## src/rtl/gcbp_bram_read_sequencer.sv

```systemverilog
// gcbp_bram_read_sequencer
// Walks the 4x4 array of GCBP sub-image BRAMs through their B ports, BRAM 0..15 in
// sub-image order (n = 4*vert + hori) and word 0..WORDS_PER_BRAM-1 within each, and
// streams the words out on a valid/ready interface tagged with their coordinates.
// Ports:
//   clk, rst_n         clock, asynchronous active-low reset
//   start              pulse that begins a pass (ignored unless idle)
//   busy, done         pass in progress / one-cycle completion pulse
//   bram_array_enb     one-hot port-B enable, bit n selects BRAM n
//   bram_array_addrb   shared port-B address
//   bram_array_doutb   concatenated port-B outputs, BRAM n at [n*DATA_WIDTH +: DATA_WIDTH]
//   out_*              output stream: data, vert/hori tags, word address, valid, ready
module gcbp_bram_read_sequencer #(
  parameter int unsigned DATA_WIDTH     = 32,
  parameter int unsigned ADDR_WIDTH     = 10,
  parameter int unsigned WORDS_PER_BRAM = 1024
) (
  input  logic                     clk,
  input  logic                     rst_n,
  input  logic                     start,
  output logic                     busy,
  output logic                     done,
  output logic [15:0]              bram_array_enb,
  output logic [ADDR_WIDTH-1:0]    bram_array_addrb,
  input  logic [16*DATA_WIDTH-1:0] bram_array_doutb,
  output logic [DATA_WIDTH-1:0]    out_data,
  output logic [1:0]               out_vert_subimage,
  output logic [1:0]               out_hori_subimage,
  output logic [ADDR_WIDTH-1:0]    out_word_addr,
  output logic                     out_valid,
  input  logic                     out_ready
);

  typedef enum logic [1:0] {StIdle, StRead, StDrain, StDone} state_e;

  localparam logic [ADDR_WIDTH-1:0] LastWord = ADDR_WIDTH'(WORDS_PER_BRAM - 1);

  state_e                 state_q, state_d;
  logic [3:0]             bram_cnt_q, bram_cnt_d;
  logic [ADDR_WIDTH-1:0]  word_cnt_q, word_cnt_d;
  logic [ADDR_WIDTH-1:0]  addrb_q, addrb_d;
  logic                   inflight_q, inflight_d;
  logic [3:0]             tag_bram_q, tag_bram_d;
  logic [ADDR_WIDTH-1:0]  tag_word_q, tag_word_d;

  logic [DATA_WIDTH-1:0]  fifo_data_q [2];
  logic [3:0]             fifo_bram_q [2];
  logic [ADDR_WIDTH-1:0]  fifo_word_q [2];
  logic                   wr_ptr_q, rd_ptr_q;
  logic [1:0]             fifo_cnt_q, fifo_cnt_d;

  logic                   issue, push, pop;
  logic [2:0]             occupancy;
  logic [DATA_WIDTH-1:0]  push_data;

  assign push      = inflight_q;
  assign pop       = (fifo_cnt_q != 2'd0) && out_ready;
  assign push_data = bram_array_doutb[32'(tag_bram_q) * DATA_WIDTH +: DATA_WIDTH];
  assign fifo_cnt_d = 2'(fifo_cnt_q + {1'b0, push} - {1'b0, pop});

  // A word leaving the FIFO this cycle frees its slot for the read issued now, which keeps
  // the stream at one word per cycle while guaranteeing FIFO + inflight never exceeds 2.
  assign occupancy = {1'b0, fifo_cnt_q} + {2'b0, inflight_q} - {2'b0, pop};

  always_comb begin
    state_d    = state_q;
    bram_cnt_d = bram_cnt_q;
    word_cnt_d = word_cnt_q;
    issue      = 1'b0;
    unique case (state_q)
      StIdle: begin
        if (start) begin
          state_d    = StRead;
          bram_cnt_d = '0;
          word_cnt_d = '0;
        end
      end
      StRead: begin
        if (occupancy < 3'd2) begin
          issue = 1'b1;
          if (word_cnt_q == LastWord) begin
            word_cnt_d = '0;
            bram_cnt_d = bram_cnt_q + 4'd1;
            if (bram_cnt_q == 4'd15) state_d = StDrain;
          end else begin
            word_cnt_d = word_cnt_q + 1'b1;
          end
        end
      end
      StDrain: begin
        // Looking at the next FIFO count lets done follow the final pop by one cycle.
        if (!inflight_q && fifo_cnt_d == 2'd0) state_d = StDone;
      end
      StDone:  state_d = StIdle;
      default: state_d = StIdle;
    endcase
  end

  always_comb begin
    inflight_d = issue;
    tag_bram_d = issue ? bram_cnt_q : tag_bram_q;
    tag_word_d = issue ? word_cnt_q : tag_word_q;
    addrb_d    = issue ? word_cnt_q : addrb_q;
  end

  assign bram_array_enb   = issue ? (16'd1 << bram_cnt_q) : 16'd0;
  assign bram_array_addrb = addrb_d;
  assign busy             = (state_q == StRead) || (state_q == StDrain);
  assign done             = (state_q == StDone);

  assign out_valid         = (fifo_cnt_q != 2'd0);
  assign out_data          = fifo_data_q[rd_ptr_q];
  assign out_vert_subimage = fifo_bram_q[rd_ptr_q][3:2];
  assign out_hori_subimage = fifo_bram_q[rd_ptr_q][1:0];
  assign out_word_addr     = fifo_word_q[rd_ptr_q];

  always_ff @(posedge clk or negedge rst_n) begin
    if (!rst_n) begin
      state_q    <= StIdle;
      bram_cnt_q <= '0;
      word_cnt_q <= '0;
      addrb_q    <= '0;
      inflight_q <= 1'b0;
      tag_bram_q <= '0;
      tag_word_q <= '0;
      wr_ptr_q   <= 1'b0;
      rd_ptr_q   <= 1'b0;
      fifo_cnt_q <= '0;
      for (int i = 0; i < 2; i++) begin
        fifo_data_q[i] <= '0;
        fifo_bram_q[i] <= '0;
        fifo_word_q[i] <= '0;
      end
    end else begin
      state_q    <= state_d;
      bram_cnt_q <= bram_cnt_d;
      word_cnt_q <= word_cnt_d;
      addrb_q    <= addrb_d;
      inflight_q <= inflight_d;
      tag_bram_q <= tag_bram_d;
      tag_word_q <= tag_word_d;
      fifo_cnt_q <= fifo_cnt_d;
      if (push) begin
        fifo_data_q[wr_ptr_q] <= push_data;
        fifo_bram_q[wr_ptr_q] <= tag_bram_q;
        fifo_word_q[wr_ptr_q] <= tag_word_q;
        wr_ptr_q              <= ~wr_ptr_q;
      end
      if (pop) rd_ptr_q <= ~rd_ptr_q;
    end
  end

endmodule

```

## config.mk

```make
export PLATFORM = ihp-sg13g2
export DESIGN_NAME = gcbp_bram_read_sequencer
export DESIGN_NICKNAME = d
export VERILOG_FILES = /design/src/rtl/gcbp_bram_read_sequencer.sv
export SDC_FILE = /design/constraint.sdc
export NUM_CORES = 1
export LEC_CHECK = 0
export ABC_CLOCK_PERIOD_IN_PS = 1200
export BUFFER_PORTS_ARGS = -buffer_cell sg13g2_buf_1
export CORE_UTILIZATION = 35
export CTS_BUF_LIST = sg13g2_buf_4
export CTS_CLUSTER_SIZE = 4
export DETAILED_ROUTE_END_ITERATION = 6
export PLACE_DENSITY = 0.66
export SYNTH_ARGS = -nofsm -noshare
export SYNTH_HDL_FRONTEND = slang
export SYNTH_SLANG_ARGS = --single-unit
```

## constraint.sdc

```tcl
create_clock -name clk -period 1.2 [get_ports clk]
set_input_delay 0.24 -clock clk [delete_from_list [all_inputs] [get_ports clk]]
set_output_delay 0.24 -clock clk [all_outputs]
set_load 0.005 [all_outputs]
```

==> results.md, run 1 <==
* Port-buffer cells at 590
* Total track usage at 14.8%
* DR vias at 10993
* Max_cap viols at 0
* First DRT Iteration DRCs at 803
* Number of synthesized register bits at 137
* Die H at 259 um
* Initial core utilization at 35.8%
* Syn Inst Count at 824
* Failing checks: fanout limit, setup timing
* Post-Syn Area at 17600 um^2
* Area leader, netlist: dfrbpq_1
* Worst-Margin Slew at 0.283 ns
* CP max FO at 7
* Htree depth at 5
* RSZ-0062 raised after global routing: true
* WHS Path Cells at 4
* Fin area at 26100 um^2
* Number of global-route vias before repair at 11645
* Via density at 6.63
* Clk buf depth at 3
* CTS root buffer: buf_4
* Total CTS buffers at 49
* Core footprint at 49000 um^2
* CTS tree: done
* Hold slack at 0.170 ns
* DP Wirelength at 68800 um
* Minimum clock period after layout at 1.67 ns
* Die area at 67100 um^2
* Sequential element share of the synthesized area at 38.2%
* Syn avg cell area at 21.3 um^2
* Crit. End Element: output port
* Critical path arrival at 1.43 ns
* Power Dens Cells at 913 nW/um^2
* Final setup vio count at 74
* Top area cells in the synthesized netlist: dfrbpq_1, mux4_1, mux2_1, a22oi_1, o21ai_1
* Routed WL per cell at 46.9 um
* Setup TNS at -15.17 ns
* Non-filler cells, final at 1657
* Final net count at 2159
* Pre-Repair DR Iteration Count at 4
* Clock transition at path regs at 0.04 ns
* Share of layout cells above drive strength 1 at 18.2%
* R2r worst-path depth at 8
* Post-route ant nets at 0
* DRT Wirelength at 77800 um
* Die X-Extent at 259 um
* Status: finished with violations
* Placed cell count at 1544
* Worst skew pair latency at 0.40 ns
* Main synth FF type: dfrbpq_1
* Placed cell area at 23800 um^2
* Max-fanout violation count at 1
* TritonCTS Sinks at 137
* F_max at 0.597 GHz
* Num ports at 591
* Synth top cells by count: dfrbpq_1, mux4_1, mux2_1, nand2_1, o21ai_1
* Max Transition Viols Final at 0
* TAP cells at 0
* Synth Warn # at 1
* CP Data Required Time at 0.96 ns
* Post-synth top area share at 38.2%
* Final worst setup slack at -0.474 ns
* Hold Vio Cnt, Final at 0
* Clock Skew at 0.0161 ns
* Cell variety after synth at 31
* Grt total ovfl at 0
* Maximum vdd drop at 0.0154 V
* Syn Nets at 1340
* # DRC at 0
* RD Place Congestion at 0.744
* Antenna violations before repair at 8
* Count leader, synth: dfrbpq_1
* First-pass GRT wire length at 104000 um
* Hold Path Class: input port to flip-flop
* Largest net degree at the start of global routing at 17
* Slew margin rel. at 88.7%
* Leak pwr at 1650 nW
* Crit Path Class: flip-flop to output port
* CP startpoint kind: flip-flop
* Area grow syn2layout at 48.2%
* Final period util at 140%
* FP Rows at 58
cell type report:
cell class | instances | area, um^2
fill | 2673 | 23000
multi-input combinational | 587 | 10100
timing repair buffer | 856 | 8390
sequential | 137 | 6720
clock buffer | 49 | 711
inverter | 12 | 92.5
clock inverter | 9 | 49.0
antenna | 7 | 38.1
final timing paths:
kind                                      start                 end  slack, ns
worst min register to register  fifo_data_q[18]     fifo_data_q[18]       0.28
max in group asynchronous                 rst_n          addrb_q[1]       0.62
min in group asynchronous                 rst_n     fifo_word_q[14]       0.18
worst max-delay path                 inflight_q  bram_array_enb[15]      -0.47
worst max register to register       inflight_q       word_cnt_q[9]      -0.02
worst min-delay path                      start          state_q[0]       0.17
stage by stage:
stage | power, W | setup WS (ns) | utilization, %
finish | 0.0238 | -0.474 | 53.1
CTS | 0.0231 | -0.461 | 51.5
global placement | 0.0191 | -0.0532 | 48.5
floorplan | 0.0153 | 0.0192 | -
global route | 0.0249 | -0.572 | 53.1
detailed placement | 0.0193 | -0.0850 | 48.5
registers in the layout, summed over array words and instances, names as in the netlist:
name,count
word_cnt_q,10
fifo_word_q,20
tag_word_q,10
addrb_q,10
fifo_cnt_q,2
wr_ptr_q,1
bram_cnt_q,4
inflight_q,1
tag_bram_q,4
fifo_data_q,64
rd_ptr_q,1
fifo_bram_q,8
state_q,2
what timing repair did:
action	in CTS	in global routing
hold buffers	0	0
pin swaps	9	39
setup buffers	29	33
resized for setup	97	96
hold endpoints to repair	0	0
endpoints found under the setup margin	89	158
worst max-delay path, cell delays in order (launching register included):
cell	delay (ns)
dfrbpq_2	0.19
a21o_1	0.12
a22oi_1	0.12
nand2b_2	0.12
inv_8	0.06
nand3_1	0.10
buf_4	0.11
nor2_1	0.09
buf_1	0.10
metal layers:
| layer | routed length [um] | GRT usage, % | vias to the layer above |
|---|---|---|---|
| Metal2 | 32200 | 30.6 | 5290 |
| Metal4 | 5900 | 1.92 | 44 |
| Metal3 | 38400 | 26.0 | 567 |
| Metal1 | - | - | 5092 |
| Metal5 | 1240 | 1.06 | - |
placed cells by master, fill, tap and decap left out, types with 67 or more instances in the layout:
master and n:
buf_2 82, mux2_1 79, o21ai_1 70, buf_1 662
dfrbpq_1 130, buf_4 73, nand2_1 71, a22oi_1 67
buf_8 69, mux4_1 128
power breakdown:
group          internal (W)  switching (W)
Clock               0.00151        0.00128
Combinational       0.00683        0.00484
Sequential          0.00870       0.000635
Total                0.0170        0.00675
kinds of logic (layout without fill, tap and decap cells):
logic type                count (synthesis)  count (layout)  share of synthesized area (%)
AOI/OAI and AO/OA                       169             169                           9.95
xor gates and xnor gates                  3               3                          0.248
buffers and inverters                   100             926                           5.22
DFF                                     137             137                           38.2
muxes                                   212             212                           36.4
other                                     0               7                              0
and+or+nand+nor                         203             203                           9.97
Power figures use the tool's default switching activity.
==> run 2, diff against run 1 <==
--- a/config.mk
+++ b/config.mk
@@ -12,6 +12,7 @@
 export CTS_CLUSTER_SIZE = 4
 export DETAILED_ROUTE_END_ITERATION = 6
 export PLACE_DENSITY = 0.66
+export RECOVER_POWER = 25
 export SYNTH_ARGS = -nofsm -noshare
 export SYNTH_HDL_FRONTEND = slang
 export SYNTH_SLANG_ARGS = --single-unit
==> results.md, run 2 (synthesized netlist as in run 1, its figures left out) <==
* TAP cells at 0
* Failing checks: fanout limit, setup timing
* Largest register FFs at 64
* Clock transition at path regs at 0.04 ns
* Metal4 WL at 5700 um
* First-pass GRT wire length at 104000 um
* Int Pwr at 0.0170 W
* FP Rows at 58
* Clock power frac at 11.7%
* Critical-path top delay cell: dfrbpq_2
* TritonCTS Sinks at 137
* Critical Path End: bram_array_enb[15]
* Num ports at 591
* Grt total ovfl at 0
* Die H at 259 um
* Crit Path Class: flip-flop to output port
* Port-buffer cells at 590
* CP max FO at 7
* Worst R2R Start: inflight_q
* Final period util at 139%
* Commonest non-fill, non-tap cell in the layout: buf_1
* Area taken by multi-input logic gates at 10100 um^2
* Worst-Margin Slew at 0.284 ns
* Post-route ant nets at 0
* Max-fanout violation count at 1
* Critical-path cell list: a21o_1 -> a22oi_1 -> nand2b_2 -> inv_8 -> nand3_1 -> buf_4 -> nor2_1 -> buf_1
* Part of the power in combinational logic at 49.0%
* CP Launch Point: inflight_q
* Pre-Repair DR Iteration Count at 5
* Antenna violations before repair at 8
* Non-filler cells, final at 1657
* Initial core utilization at 35.8%
* Filler cell count at 2686
* Critical path arrival at 1.43 ns
* DRT Wirelength at 77700 um
* Largest net degree at the start of global routing at 17
* Total track usage at 14.8%
* Metal2 Wirelength at 32500 um
* Largest regs: fifo_data_q (64), fifo_word_q (20)
* Die area at 67100 um^2
* CTS root buffer: buf_4
* Switch share at 28.5%
* DR vias at 10924
* CP peak stage delay at 0.19 ns
* Sequential Area at 6720 um^2
* Final worst setup slack at -0.467 ns
* Final setup vio count at 76
* Setup TNS at -15.30 ns
* Htree depth at 5
* # DRC at 0
* R2r worst-path depth at 8
* Status: finished with violations
* Placed cell count at 1544
* Share of layout cells above drive strength 1 at 17.5%
* Top reg by flops: fifo_data_q
* Max Transition Viols Final at 0
* Crit. End Element: output port
* Total CTS buffers at 49
* RSZ-0062 raised after global routing: true
* DP Wirelength at 68800 um
* Final net count at 2159
* Via density at 6.59
* Area grow syn2layout at 47.4%
* RD Place Congestion at 0.744
* Routed wl Metal3 at 38300 um
* CTS tree: done
* Leak pwr at 1650 nW
* Maximum vdd drop at 0.0160 V
* Reg2Reg Setup Slack at -0.03 ns
* Most frequent cells in the layout: buf_1, dfrbpq_1, mux4_1, buf_2, mux2_1
* Switching power at 0.00677 W
* Power Dens Cells at 919 nW/um^2
* Hold Path Class: input port to async pin
* Reg-to-Reg End: word_cnt_q[9]
* Hold Vio Cnt, Final at 0
* Number of global-route vias before repair at 11645
* Worst skew pair latency at 0.41 ns
* F_max at 0.600 GHz
* CP startpoint kind: flip-flop
* Core footprint at 49000 um^2
* Tot Pwr at 0.0238 W
* Minimum clock period after layout at 1.67 ns
* Clock Skew at 0.0174 ns
* Clk buf depth at 3
* Routed WL per cell at 46.9 um
* Max_cap viols at 0
* First DRT Iteration DRCs at 759
* Die X-Extent at 259 um
* Slew margin rel. at 88.7%
* Seq pwr share at 39.2%
* CP Data Required Time at 0.96 ns
* CTS Hold Bufs at 0
run 2: worst min-delay path by stage:
stage	slack, ns	end	cells past startpoint
after floorplan	0.26	fifo_data_q[32]	2
after global placement	0.27	fifo_data_q[10]	2
after detailed placement	0.27	wr_ptr_q	1
after CTS	0.14	state_q[0]	4
after global routing	0.10	fifo_word_q[14]	1
final	0.13	fifo_word_q[14]	1
run 2: what timing repair did:
item | CTS | global route
pin swaps | 9 | 39
setup endpoints to repair | 89 | 158
setup buffers | 29 | 33
resized for setup | 97 | 96
run 2: final cells by class:
class,count,share of cell area [%]
multi-input cells,587,38.8
repair buffers,856,31.8
flip-flops and latches,137,26.0
clock buffers,49,2.75
inverters,12,0.357
clock inverters,9,0.189
diodes,7,0.147
run 2: worst max-delay path, delay by kind of cell, from the launching register on:
kind	cells	cell delay, ns
and+or+nand+nor	3	0.30
AOI/OAI and AO/OA	2	0.24
buffers and inverters	3	0.27
DFF	1	0.19
run 2: per-layer routing:
| layer | global-route usage [%] | vias to the layer above | part of all wire [%] |
|---|---|---|---|
| Metal1 | - | 5090 | - |
| Metal2 | 30.6 | 5277 | 42 |
| Metal5 | 1.06 | - | 1.6 |
| Metal3 | 26.0 | 515 | 49 |
| Metal4 | 1.92 | 42 | 7.3 |
run 2: power by group through the flow:
stage	registers (W)	clock network (W)	logic (W)
5_1_grt	0.00948	0.00302	0.0124
3_5_place_dp	0.00937	0	0.00991
6_report	0.00934	0.00280	0.0117
2_1_floorplan	0.00914	0	0.00619
4_1_cts	0.00931	0.00279	0.0110
3_3_place_gp	0.00932	0	0.00976
run 2: through the flow:
| stage | hold WS (ns) | setup slack (ns) | utilization [%] | area (um^2) |
|---|---|---|---|---|
| 2_1_floorplan | 0.262 | 0.0192 | - | 17600 |
| 3_3_place_gp | 0.271 | -0.0532 | 48.5 | 23800 |
| 3_5_place_dp | 0.275 | -0.0850 | 48.5 | 23800 |
| 4_1_cts | 0.145 | -0.461 | 51.5 | 25300 |
| 5_1_grt | 0.102 | -0.572 | 52.8 | 25900 |
| 6_report | 0.125 | -0.467 | 52.8 | 25900 |
==> run 3, diff against run 2 <==
--- a/config.mk
+++ b/config.mk
@@ -11,7 +11,7 @@
 export CTS_BUF_LIST = sg13g2_buf_4
 export CTS_CLUSTER_SIZE = 4
 export DETAILED_ROUTE_END_ITERATION = 6
-export PLACE_DENSITY = 0.66
+export PLACE_DENSITY = 0.75
 export RECOVER_POWER = 25
 export SYNTH_ARGS = -nofsm -noshare
 export SYNTH_HDL_FRONTEND = slang
==> results.md, run 3 (synthesized netlist as in run 1, its figures left out) <==
* Part of the power in combinational logic at 49.2%
* DR vias at 11156
* Core footprint at 49000 um^2
* FP Rows at 58
* RD Place Congestion at 0.743
* Critical path arrival at 1.41 ns
* Sequential Area at 6730 um^2
* Clock power frac at 11.6%
* Leak pwr at 1660 nW
* DRT Wirelength at 79100 um
* Final worst setup slack at -0.446 ns
* Die area at 67100 um^2
* Via density at 6.84
* CP startpoint kind: flip-flop
* Most frequent cells in the layout: buf_1, dfrbpq_1, mux4_1, buf_2, mux2_1
* Minimum clock period after layout at 1.65 ns
* RSZ-0062 raised after global routing: true
* Max_cap viols at 0
* First-pass GRT wire length at 105000 um
* CTS tree: done
* Antenna violations before repair at 7
* Crit. End Element: output port
* Largest net degree at the start of global routing at 17
* Filler cell count at 2657
* Die X-Extent at 259 um
* Worst-Margin Slew at 0.250 ns
* Area grow syn2layout at 47.0%
* Routed WL per cell at 48.5 um
* Total CTS buffers at 49
* Switching power at 0.00688 W
* DP Wirelength at 69400 um
* Worst skew pair latency at 0.40 ns
* Clock transition at path regs at 0.03 ns
* Placed cell area at 23600 um^2
* Power Dens Cells at 927 nW/um^2
* Final net count at 2135
* Share of layout cells above drive strength 1 at 17.5%
* WP buf/inv at 3
* Int Pwr at 0.0171 W
* Setup TNS at -15.67 ns
* Commonest non-fill, non-tap cell in the layout: buf_1
* Num ports at 591
* TAP cells at 0
* Largest register FFs at 64
* Number of global-route vias before repair at 11312
* Status: finished with violations
* Max-fanout violation count at 1
* Final period util at 137%
* CP max FO at 7
* Initial core utilization at 35.8%
* Top reg by flops: fifo_data_q
* Seq pwr share at 39.2%
* Total track usage at 15.0%
* Htree depth at 5
* CTS root buffer: buf_4
* Critical-path top delay cell: dfrbpq_2
* First DRT Iteration DRCs at 919
* Slew margin rel. at 90.0%
* Area taken by multi-input logic gates at 10100 um^2
* Switch share at 28.7%
* CP peak stage delay at 0.19 ns
* Crit Path Class: flip-flop to output port
* TritonCTS Sinks at 137
* Port-buffer cells at 590
* Largest regs: fifo_data_q (64), fifo_word_q (20)
* Final setup vio count at 92
* Critical-path cell list: or2_1 -> a22oi_1 -> nand2b_2 -> inv_8 -> nand3_1 -> buf_4 -> nor3_2 -> buf_2
* Grt total ovfl at 0
* Fin area at 25800 um^2
* Hold slack at 0.147 ns
* Max Transition Viols Final at 0
* # DRC at 0
* Clk buf depth at 3
* CP Data Required Time at 0.96 ns
* Maximum vdd drop at 0.0122 V
* Hold Path Class: input port to flip-flop
* Clock Skew at 0.0202 ns
* Failing checks: fanout limit, setup timing
* Die H at 259 um
* Hold Vio Cnt, Final at 0
* CTS Hold Bufs at 0
* Delay-heaviest family, CP: simple AND/OR/NAND/NOR gates
* Post-route ant nets at 0
* F_max at 0.607 GHz
* Pre-Repair DR Iteration Count at 5
==> run 3: area by class of cell <==
cell class                      instances  share of cell area, %
Antenna cell                            4                 0.0842
Inverter                               12                  0.372
Clock buffer                           49                   2.75
Clock inverter                          9                  0.190
Sequential cell                       137                   26.0
Timing Repair Buffer                  832                   31.7
Multi-Input combinational cell        587                   38.9
==> run 3: worst reg2reg max path, stage by stage, from the launching register on <==
cell      delay (ns)
dfrbpq_2        0.19
or2_1           0.12
a22oi_1         0.13
nand2b_2        0.13
inv_8           0.07
buf_1           0.09
buf_8           0.07
buf_8           0.08
nand4_1         0.13
mux2_1          0.16
==> run 3: power groups by stage <==
stage	Combinational (W)	Clock, W	Sequential, W
6_report	0.0118	0.00278	0.00938
3_5_place_dp	0.00990	0	0.00942
5_1_grt	0.0125	0.00305	0.00951
3_3_place_gp	0.00969	0	0.00934
4_1_cts	0.0110	0.00279	0.00935
2_1_floorplan	0.00619	0	0.00914
==> run 3: per-layer routing <==
layer | part of all wire, % | routed length, um | track usage [%]
Metal3 | 48 | 38000 | 25.6
Metal5 | 1.5 | 1190 | 1.09
Metal2 | 42 | 33200 | 31.9
Metal4 | 8.5 | 6700 | 1.91
==> run 3: repair_timing <==
action	in CTS	in global routing
pin swaps	9	43
setup buffers	13	27
endpoints found under the setup margin	136	147
gates resized for setup	132	77
==> run 3: per-stage QoR <==
stage / std cells / worst slack [ns] / utilization [%] / total power (W)
2_1_floorplan: 824 / 0.0192 / - / 0.0153
3_3_place_gp: 1527 / -0.0358 / 48.1 / 0.0190
3_5_place_dp: 1529 / -0.344 / 48.1 / 0.0193
4_1_cts: 1600 / -0.448 / 51.3 / 0.0231
5_1_grt: 1630 / -0.571 / 52.7 / 0.0251
6_report: 1630 / -0.446 / 52.7 / 0.0240
==> run 3: worst paths after layout <==
check / slack [ns] / depth (start not counted) / from / endpoint
setup reg to reg: -0.06 / 9 / inflight_q / word_cnt_q[9]
max in group asynchronous: 0.35 / 4 / rst_n / fifo_data_q[49]
hold / removal: 0.15 / 4 / out_ready / rd_ptr_q
setup / recovery: -0.45 / 8 / inflight_q / bram_array_enb[8]
hold reg to reg: 0.29 / 2 / fifo_data_q[7] / fifo_data_q[7]
min in group asynchronous: 0.28 / 2 / rst_n / tag_word_q[4]
